<file path="config.mk">
export PLATFORM = asap7
export DESIGN_NAME = data_mem_arbiter
export DESIGN_NICKNAME = d
export VERILOG_FILES = /design/src/rtl/dmem_arb_pkg.sv /design/src/rtl/dmem_rr_pick.sv /design/src/rtl/data_mem_arbiter.sv
export SDC_FILE = /design/constraint.sdc
export NUM_CORES = 1
export LEC_CHECK = 0
export BUFFER_PORTS_ARGS = -buffer_cell BUFx4_ASAP7_75t_R
export CORE_AREA = 1 1 11.4 13.6
export CORNER = BC
export DETAILED_ROUTE_END_ITERATION = 6
export DIE_AREA = 0 0 12.4 14.6
export PLACE_DENSITY = 0.86
export SYNTH_ARGS = -nofsm -noshare
export SYNTH_HDL_FRONTEND = slang
export SYNTH_SLANG_ARGS = --single-unit
</file>
<file path="constraint.sdc">
# times in ps, capacitances in fF
create_clock -name clk -period 240 [get_ports clk]
set_input_delay 48 -clock clk [delete_from_list [all_inputs] [get_ports clk]]
set_output_delay 48 -clock clk [all_outputs]
set_load 0.5 [all_outputs]
</file>
<file path="src/rtl/dmem_arb_pkg.sv">
// dmem_arb_pkg
// Shared types and constants for the data memory arbiter:
//   state_t      - arbiter FSM states (IDLE, ACCESS)
//   port_id_t    - requester identifier (PORT_CPU, PORT_DMA)
//   ADDR_W_DEF   - default word address width
//   DATA_W_DEF   - default data word width
package dmem_arb_pkg;

  localparam int ADDR_W_DEF = 9;
  localparam int DATA_W_DEF = 32;

  typedef enum logic {
    IDLE   = 1'b0,
    ACCESS = 1'b1
  } state_t;

  typedef logic port_id_t;

  localparam port_id_t PORT_CPU = 1'b0;
  localparam port_id_t PORT_DMA = 1'b1;

  function automatic port_id_t other_port(input port_id_t id);
    return (id == PORT_CPU) ? PORT_DMA : PORT_CPU;
  endfunction

endpackage

</file>
<file path="src/rtl/dmem_rr_pick.sv">
// dmem_rr_pick
// Combinational winner selection between the CPU and DMA requesters.
// Ports:
//   cpu_req, dma_req - pending requests
//   ptr              - priority pointer (port favoured when both request)
//   win_id           - selected port, meaningful when valid = 1
//   valid            - at least one request is pending
//   ptr_next         - pointer value to load if this pick is granted
// Build option: DMEM_ARB_FIXED_PRIO_EN selects fixed CPU-first priority and
// freezes the pointer; otherwise round-robin.
module dmem_rr_pick
  import dmem_arb_pkg::*;
(
  input  logic     cpu_req,
  input  logic     dma_req,
  input  port_id_t ptr,
  output port_id_t win_id,
  output logic     valid,
  output port_id_t ptr_next
);

  always_comb begin
    valid    = cpu_req | dma_req;
    win_id   = PORT_CPU;
    ptr_next = ptr;
`ifdef DMEM_ARB_FIXED_PRIO_EN
    win_id = cpu_req ? PORT_CPU : PORT_DMA;
`else
    if (cpu_req && dma_req) begin
      win_id = ptr;
    end else if (dma_req) begin
      win_id = PORT_DMA;
    end else begin
      win_id = PORT_CPU;
    end
    // After a grant the other port gets first claim on the next contention.
    if (valid) begin
      ptr_next = other_port(win_id);
    end
`endif
  end

endmodule

</file>
<file path="src/rtl/data_mem_arbiter.sv">
// data_mem_arbiter
// Two-port (CPU, DMA) arbiter in front of a single-port data memory.
// Each access takes one ACCESS cycle followed by one IDLE cycle in which the
// winner's done pulses, giving at most one access every two cycles.
// Ports:
//   clk, rst                          - clock, synchronous active-high reset
//   cpu_/dma_ req, we, addr, wdata    - requester side inputs
//   cpu_/dma_ gnt, done, rdata        - requester side outputs
//   mem_addr, mem_data, mem_we,
//   mem_read, mem_q                   - memory side (write on clk falling
//                                       edge, combinational read)
// Build option: DMEM_ARB_FIXED_PRIO_EN (see dmem_rr_pick).
//
// state  | meaning
// IDLE   | waiting for a request; done of the previous access pulses here
// ACCESS | latched request drives the memory; winner's gnt is high
module data_mem_arbiter
  import dmem_arb_pkg::*;
#(
  parameter int ADDR_W = ADDR_W_DEF,
  parameter int DATA_W = DATA_W_DEF
) (
  input  logic              clk,
  input  logic              rst,
  input  logic              cpu_req,
  input  logic              cpu_we,
  input  logic [ADDR_W-1:0] cpu_addr,
  input  logic [DATA_W-1:0] cpu_wdata,
  output logic              cpu_gnt,
  output logic              cpu_done,
  output logic [DATA_W-1:0] cpu_rdata,
  input  logic              dma_req,
  input  logic              dma_we,
  input  logic [ADDR_W-1:0] dma_addr,
  input  logic [DATA_W-1:0] dma_wdata,
  output logic              dma_gnt,
  output logic              dma_done,
  output logic [DATA_W-1:0] dma_rdata,
  output logic [ADDR_W-1:0] mem_addr,
  output logic [DATA_W-1:0] mem_data,
  output logic              mem_we,
  output logic              mem_read,
  input  logic [DATA_W-1:0] mem_q
);

  state_t            state_q, state_d;
  port_id_t          ptr_q;
  port_id_t          win_q;
  logic              we_q;
  logic [ADDR_W-1:0] addr_q;
  logic [DATA_W-1:0] wdata_q;
  logic              cpu_done_q, dma_done_q;
  logic [DATA_W-1:0] cpu_rdata_q, dma_rdata_q;

  port_id_t pick_id;
  logic     pick_valid;
  port_id_t ptr_next;
  logic     capture;

  dmem_rr_pick u_pick (
    .cpu_req  (cpu_req),
    .dma_req  (dma_req),
    .ptr      (ptr_q),
    .win_id   (pick_id),
    .valid    (pick_valid),
    .ptr_next (ptr_next)
  );

  // Requests are only looked at in IDLE; anything during ACCESS is ignored.
  assign capture = (state_q == IDLE) && pick_valid;

  // State register
  always_ff @(posedge clk) begin
    if (rst) begin
      state_q <= IDLE;
    end else begin
      state_q <= state_d;
    end
  end

  // Next-state logic
  always_comb begin
    state_d = state_q;
    case (state_q)
      IDLE:    if (pick_valid) state_d = ACCESS;
      ACCESS:  state_d = IDLE;
      default: state_d = IDLE;
    endcase
  end

  // Request latch, pointer, done and read-data registers.
  // Reset during ACCESS simply drops the access: done is never set and the
  // rdata registers are cleared rather than loaded.
  always_ff @(posedge clk) begin
    if (rst) begin
      ptr_q       <= PORT_CPU;
      win_q       <= PORT_CPU;
      we_q        <= 1'b0;
      addr_q      <= '0;
      wdata_q     <= '0;
      cpu_done_q  <= 1'b0;
      dma_done_q  <= 1'b0;
      cpu_rdata_q <= '0;
      dma_rdata_q <= '0;
    end else begin
      cpu_done_q <= (state_q == ACCESS) && (win_q == PORT_CPU);
      dma_done_q <= (state_q == ACCESS) && (win_q == PORT_DMA);

      if (capture) begin
        win_q <= pick_id;
        ptr_q <= ptr_next;
        if (pick_id == PORT_DMA) begin
          we_q    <= dma_we;
          addr_q  <= dma_addr;
          wdata_q <= dma_wdata;
        end else begin
          we_q    <= cpu_we;
          addr_q  <= cpu_addr;
          wdata_q <= cpu_wdata;
        end
      end

      if ((state_q == ACCESS) && !we_q) begin
        if (win_q == PORT_DMA) begin
          dma_rdata_q <= mem_q;
        end else begin
          cpu_rdata_q <= mem_q;
        end
      end
    end
  end

  // Outputs
  always_comb begin
    cpu_gnt  = 1'b0;
    dma_gnt  = 1'b0;
    mem_we   = 1'b0;
    mem_read = 1'b0;
    if (state_q == ACCESS) begin
      cpu_gnt  = (win_q == PORT_CPU);
      dma_gnt  = (win_q == PORT_DMA);
      mem_we   = we_q;
      mem_read = ~we_q;
    end
  end

  // Address and data come straight from the latch so they hold in IDLE.
  assign mem_addr  = addr_q;
  assign mem_data  = wdata_q;
  assign cpu_done  = cpu_done_q;
  assign dma_done  = dma_done_q;
  assign cpu_rdata = cpu_rdata_q;
  assign dma_rdata = dma_rdata_q;

endmodule

</file>
==> results.py, run 1 <==
metrics = {
    "power": {
        "p_leak_nw": 60.1,
        "powerDensity_nw_per_um2": 17300,
        "irDropWorstVdd_v": 0.00859,
    },
    "placement": {
        "numPortBuffers": 230,
        "post-place-ws_ps": 38.1,
        "place_congestion": 0.578,
        "post-dp-hpwl_um": 1310,
    },
    "timing": {
        "fmax_ghz": 4.31,
        "setup_viol": 0,
        "setup_ws_ps": 7.98,
        "relSlewSlack_pct": 65.8,
        "tightest_slew_ps": 109,
        "tns_ps": 0,
        "drv_slew": 0,
        "rsz0062_at_grt": "false",
        "fin_crit_ps": 232,
        "hold_viol": 0,
        "clock-skew-final_ps": 2.46,
        "finalCritPeriodShare_pct": 96.7,
    },
    "drt": {
        "drtIter0Drc": 205,
        "ant_nets": 0,
        "vias_per_cell": 7.28,
        "firstDrtPassIters": 4,
        "drc_errors": 0,
        "wl_per_cell_um": 2.24,
        "routed_wl_um": 1770,
        "via_count": 5736,
    },
    "die": {
        "die_x_um": 12.4,
        "die-area_um2": 181,
        "pin_count": 231,
        "die-height_um": 14.6,
        "fp.coreArea_um2": 129,
        "initial_core_util_pct": 50.9,
        "num_rows": 46,
    },
    "final_layout": {
        "drive_gt1_share_pct": 50.6,
        "fin_nets": 811,
        "synthToLayoutAreaGrowth_pct": 39.4,
        "fillers": 636,
        "antenna_cells": 0,
    },
    "global_routing": {
        "grt_first_pass_wirelength_um": 2680,
        "grt_pass1_vias": 5406,
        "grt_start_max_net_pins": 53,
        "grt_overflow": 0,
        "track_usage_pct": 11.4,
    },
    "yosys": {
        "ys_seq_area_share_pct": 49.4,
        "synth_fp_nets": 605,
        "synth-xor-area-share_pct": 0,
        "synthCells": 485,
        "yosysUniqueCellTypes": 21,
        "synth_area_um2": 65.5,
        "syn_avg_cell_area_um2": 0.135,
        "yosys.area_share.simple_pct": 11.0,
        "yosys_warnings": 1,
        "ys_ff_latch": 111,
        "synth_comb_area_leader": "compound AO/OA/AOI/OAI gates",
        "synthAdderAreaFrac_pct": 0,
        "synth-compound-area-share_pct": 26.5,
    },
    "worst_hold_path": {
        "hold_class": "primary input to flop",
    },
    "cts": {
        "clock_latency_ps": 49,
        "cts_tree": "done",
        "clk_pin_slew_ps": 22,
        "cts_max_path_buffers": 2,
        "cts_inserted_buffers": 9,
        "cts_num_sinks": 111,
        "cts-htree-levels": 3,
        "ctsRootBufferMaster": "BUFx4",
    },
    "setup_path": {
        "slowest_stage": "DFFHQNx1",
        "cp_max_fo": 33,
        "critPathKind": "flop to primary output",
        "critPathCaptureType": "primary output",
        "worstSetupStartpointType": "flop",
        "critical_path.max_stage_delay_ps": 53,
        "cp.arrival_ps": 184,
        "worstPathRequired_ps": 192,
        "crit_chain": "NOR2x1 -> BUFx4f -> BUFx4",
    },
    "flow_run": {
        "max_cap_violations": 0,
    },
    "run_status": {
        "status": "complete, no violations",
    },
}
timing repair:
item | in CTS | in global routing
resized for setup | 2 | 0
endpoints found under the setup margin | 2 | 2
hold buffers | 0 | 0
setup buffers | 0 | 2
synthesized netlist by cell type:
master / count / area (um2)
AO32x1: 1 / 0.117
OA21x2: 1 / 0.102
AO221x1: 23 / 3.35
OA211x2: 65 / 7.58
BUFx2: 39 / 2.84
INVx2: 1 / 0.0583
AO21x1: 32 / 2.80
AND2x2: 4 / 0.350
OR4x1: 32 / 3.27
OR3x1: 1 / 0.0875
DFFHQNx1: 111 / 32.4
AO222x2: 19 / 3.32
OAI21x1: 1 / 0.117
BUFx3: 7 / 0.612
AND3x1: 4 / 0.350
NAND2x1: 2 / 0.175
INVx1: 112 / 4.90
NOR2x1: 4 / 0.350
AND4x1: 23 / 2.35
BUFx6f: 1 / 0.146
AND2x4: 2 / 0.292
layer usage:
layer | global-route usage [%] | wire, um | vias to the layer above
M7 | 0 | 0 | -
M6 | 0 | 0 | 0
M5 | 5.20 | 108 | 0
M4 | 4.36 | 249 | 111
M3 | 21.1 | 804 | 521
M2 | 25.7 | 604 | 2967
M1 | - | - | 2137
state kept, by name, indices dropped and copies added, names as in the netlist:
signal and cells:
cpu_rdata 32, state_q 1, we_q 1, dma_rdata 32, ptr_q 1, win_q 1, mem_data 32, cpu_done 1
dma_done 1, mem_addr 9
critical path: cells and delay by family (launching register included):
family | cells | cell delay, ps
buffers and inverters | 2 | 59
and+or+nand+nor | 1 | 20
DFF | 1 | 53
cells in the final DEF (no fill, tap or decap), drive strengths merged:
| cell type | n |
|---|---|
| AND3 | 4 |
| AO21 | 32 |
| AO32 | 1 |
| OAI21 | 1 |
| DFFHQN | 111 |
| OR4 | 32 |
| AO222 | 19 |
| BUF | 256 |
| NOR2 | 4 |
| OA21 | 1 |
| AO221 | 23 |
| INV | 115 |
| AND4 | 23 |
| AND2 | 6 |
| OR3 | 1 |
| NAND2 | 2 |
| OA211 | 65 |
final timing paths:
kind                                                 from  cells past startpoint  slack [ps]                   endpoint
worst max register to register         state_q$_SDFF_PP0_                      4          40  mem_data[27]$_SDFFE_PP0P_
worst min-delay path                                  rst                      2          13         state_q$_SDFF_PP0_
worst min register to register  mem_data[30]$_SDFFE_PP0P_                      2          47  mem_data[30]$_SDFFE_PP0P_
worst max-delay path                   win_q$_SDFFE_PP0P_                      3           8                    dma_gnt
power by group:
group,internal [mW],leakage [nW],total [mW],switching (mW)
sequential,0.768,18.1,0.786,0.0180
combinational,0.219,40.3,0.355,0.136
clock,0.202,1.72,0.440,0.238
total,1.19,60.1,1.58,0.392
metrics by stage:
step	cell area, um2	power (mW)	cells	utilization (%)	hold slack (ps)
finish	91.4	1.58	788	71.0	13.1
global route	91.4	1.61	788	71.0	9.73
CTS	91.2	1.58	786	70.8	11.8
detailed placement	89.1	1.17	770	69.2	46.7
global placement	89.1	1.16	770	69.2	46.4
floorplan	65.5	0.992	485	-	44.4
logic make-up (layout without fill, tap and decap cells):
logic type | Yosys count | after routing
simple gates | 72 | 72
compound gates | 142 | 142
flops | 111 | 111
buf+inv | 160 | 371
final cells by class:
type / instances / area (um2) / area share [%]
clock inverters: 2 / 0.219 / 0.239
inverters: 113 / 4.97 / 5.44
clock buffers: 14 / 1.85 / 2.03
well taps: 92 / 2.68 / 2.94
multi-input cells: 214 / 24.6 / 26.9
repair buffers: 242 / 24.7 / 27.0
flip-flops and latches: 111 / 32.4 / 35.4
Power figures use the tool's default switching activity.
==> inputs of run 2 (changes only) <==
--- a/config.mk
+++ b/config.mk
@@ -6,10 +6,10 @@
 export NUM_CORES = 1
 export LEC_CHECK = 0
 export BUFFER_PORTS_ARGS = -buffer_cell BUFx4_ASAP7_75t_R
-export CORE_AREA = 1 1 11.4 13.6
+export CORE_AREA = 1 1 9.1 17.2
 export CORNER = BC
 export DETAILED_ROUTE_END_ITERATION = 6
-export DIE_AREA = 0 0 12.4 14.6
+export DIE_AREA = 0 0 10.1 18.2
 export PLACE_DENSITY = 0.86
 export SYNTH_ARGS = -nofsm -noshare
 export SYNTH_HDL_FRONTEND = slang
==> run 2 against run 1 <==
Sequential cell count unchanged. Die area is 1.5% higher. Worst setup slack improved by 2.7 ps. Highest routed layer unchanged. Register-to-register slack gained 6 ps. Final area grew 1.1%. Critical path depth stayed put. Clock-buffer cell count fell by 2. Global-route usage is 0.35 points higher. Via count decreased by 1.5%. Sequential share of layout area decreased by 0.39 points. Largest cell class unchanged.
==> results.py, run 2 (synthesized netlist as in run 1, its figures left out) <==
metrics = {
    "run_status": {
        "status": "complete, no violations",
    },
    "die": {
        "pin_count": 231,
        "die_x_um": 10.1,
        "initial_core_util_pct": 51.1,
        "num_rows": 59,
        "die-height_um": 18.2,
        "fp.coreArea_um2": 128,
        "die-area_um2": 184,
    },
    "timing": {
        "relSlewSlack_pct": 68.4,
        "tns_ps": 0,
        "fmax_ghz": 4.36,
        "clock-skew-final_ps": 3.05,
        "finalCritPeriodShare_pct": 95.5,
        "tightest_slew_ps": 101,
        "setup_ws_ps": 10.7,
        "hold_viol": 0,
        "drv_slew": 0,
        "fin_crit_ps": 229,
        "setup_viol": 0,
        "rsz0062_at_grt": "false",
    },
    "power": {
        "p_leak_nw": 59.8,
        "fin_total_pwr_mw": 1.60,
        "irDropWorstVdd_v": 0.00618,
        "powerDensity_nw_per_um2": 17300,
    },
    "cts": {
        "cts_tree": "done",
        "cts-htree-levels": 3,
        "clock_latency_ps": 49,
        "cts_num_sinks": 111,
        "ctsRootBufferMaster": "BUFx4",
        "cts_max_path_buffers": 2,
        "clk_pin_slew_ps": 24,
        "cts_inserted_buffers": 9,
    },
    "final_layout": {
        "layout.cells.non_filler": 812,
        "multi_input_area_um2": 24.6,
        "antenna_cells": 0,
        "seq_area_um2": 32.4,
        "layout_common_cells": "BUFx4, INVx1, DFFHQNx1",
        "synthToLayoutAreaGrowth_pct": 41.0,
        "drive_gt1_share_pct": 50.4,
        "fillers": 617,
        "fin_nets": 809,
        "layout_commonest_cell": "BUFx4",
        "fin_area_um2": 92.4,
    },
    "drt": {
        "wl_per_cell_um": 2.22,
        "vias_per_cell": 6.96,
        "ant_nets": 0,
        "via_count": 5651,
        "firstDrtPassIters": 4,
        "routed_wl_um": 1810,
        "drc_errors": 0,
        "drtIter0Drc": 224,
    },
    "placement": {
        "post-dp-hpwl_um": 1370,
        "dp_cells": 796,
        "placedInstanceArea_um2": 89.7,
        "numPortBuffers": 230,
        "post-place-ws_ps": 37.9,
        "place_congestion": 0.573,
    },
    "setup_path": {
        "reg2reg_depth": 3,
        "ff2ff_setup_slack_ps": 46,
        "crit_chain": "BUFx4f -> NOR2x1 -> BUFx4",
        "critPathKind": "flop to primary output",
        "cp.buffers_inverters": 2,
        "worstPathRequired_ps": 192,
        "worst_r2r_startpoint": "state_q$_SDFF_PP0_",
        "worstSetupStartpointType": "flop",
        "critPathTopFamily": "flip-flops",
        "critical_path.max_stage_delay_ps": 60,
        "reg2reg_to": "mem_data[20]$_SDFFE_PP0P_",
        "slowest_stage": "DFFHQNx2",
        "cp_max_fo": 33,
        "cp.arrival_ps": 181,
        "critPathCaptureType": "primary output",
    },
    "worst_hold_path": {
        "hold_path_depth": 2,
        "hold_class": "primary input to flop",
        "holdPathEnd": "state_q$_SDFF_PP0_",
        "hp-start": "rst",
    },
    "global_routing": {
        "track_usage_pct": 11.8,
        "grt_start_max_net_pins": 52,
        "grt_pass1_vias": 5446,
        "grt_first_pass_wirelength_um": 2740,
        "grt_overflow": 0,
    },
    "flow_run": {
        "max_cap_violations": 0,
    },
}
==> run 2: changes by cell type in the layout (fill, tap and decap cells not counted) <==
cell / delta
INVx5: -1
CKINVDCx5p33: +1
INVx6: +1
CKINVDCx6p67: +1
BUFx2: -2
BUFx6f: -2
==> run 2: routing by layer <==
layer / routed length [um] / vias up / track usage [%]
M3: 910 / 483 / 24.8
M4: 206 / 116 / 4.15
M7: 0 / - / 0
M2: 574 / 2919 / 23.5
M5: 114 / 0 / 4.93
M6: 0 / 0 / 0
M1: - / 2133 / -
==> run 2: layout make-up <==
type,instances,area share [%]
clock buffer,12,1.85
clock inverter,4,0.978
inverter,113,5.38
multi-input combinational,214,26.6
sequential,111,35.0
tap,118,3.72
timing repair buffer,240,26.4
==> run 2: how the worst max path moves through the flow <==
stage / startpoint / to / cells after the start
6_report: state_q$_SDFF_PP0_ / mem_we / 3
5_1_grt: state_q$_SDFF_PP0_ / dma_gnt / 2
4_1_cts: state_q$_SDFF_PP0_ / mem_we / 3
3_5_place_dp: cpu_req / mem_data[22]$_SDFFE_PP0P_ / 4
3_3_place_gp: cpu_req / mem_data[21]$_SDFFE_PP0P_ / 4
2_1_floorplan: state_q$_SDFF_PP0_ / mem_addr[0]$_SDFFE_PP0P_ / 4
==> run 2: worst register-to-register path: cells and delay by family (launching register included) <==
family / cells / stage delay (ps)
AO/OA/AOI/OAI: 2 / 112
flip-flops: 1 / 60
AND/OR/NAND/NOR: 1 / 23
==> run 2: where the power goes <==
part	internal, mW	leakage, nW	switching [mW]
registers	0.768	18.1	0.0181
clock network	0.202	1.86	0.258
logic	0.217	39.8	0.136
==> run 2: stage by stage <==
stage,hold WS (ps),utilization [%]
final,11.8,72.1
after global routing,9.34,72.1
after CTS,8.53,72.1
after detailed placement,46.4,70.0
after global placement,46.4,70.0
after floorplan,44.4,-
==> run 2: timing repair <==
| item | 4_1_cts | 5_1_grt |
|---|---|---|
| setup endpoints to repair | 0 | 2 |
| hold buffers | 0 | 0 |
| setup buffers | 0 | 0 |
| gates resized for setup | 0 | 2 |
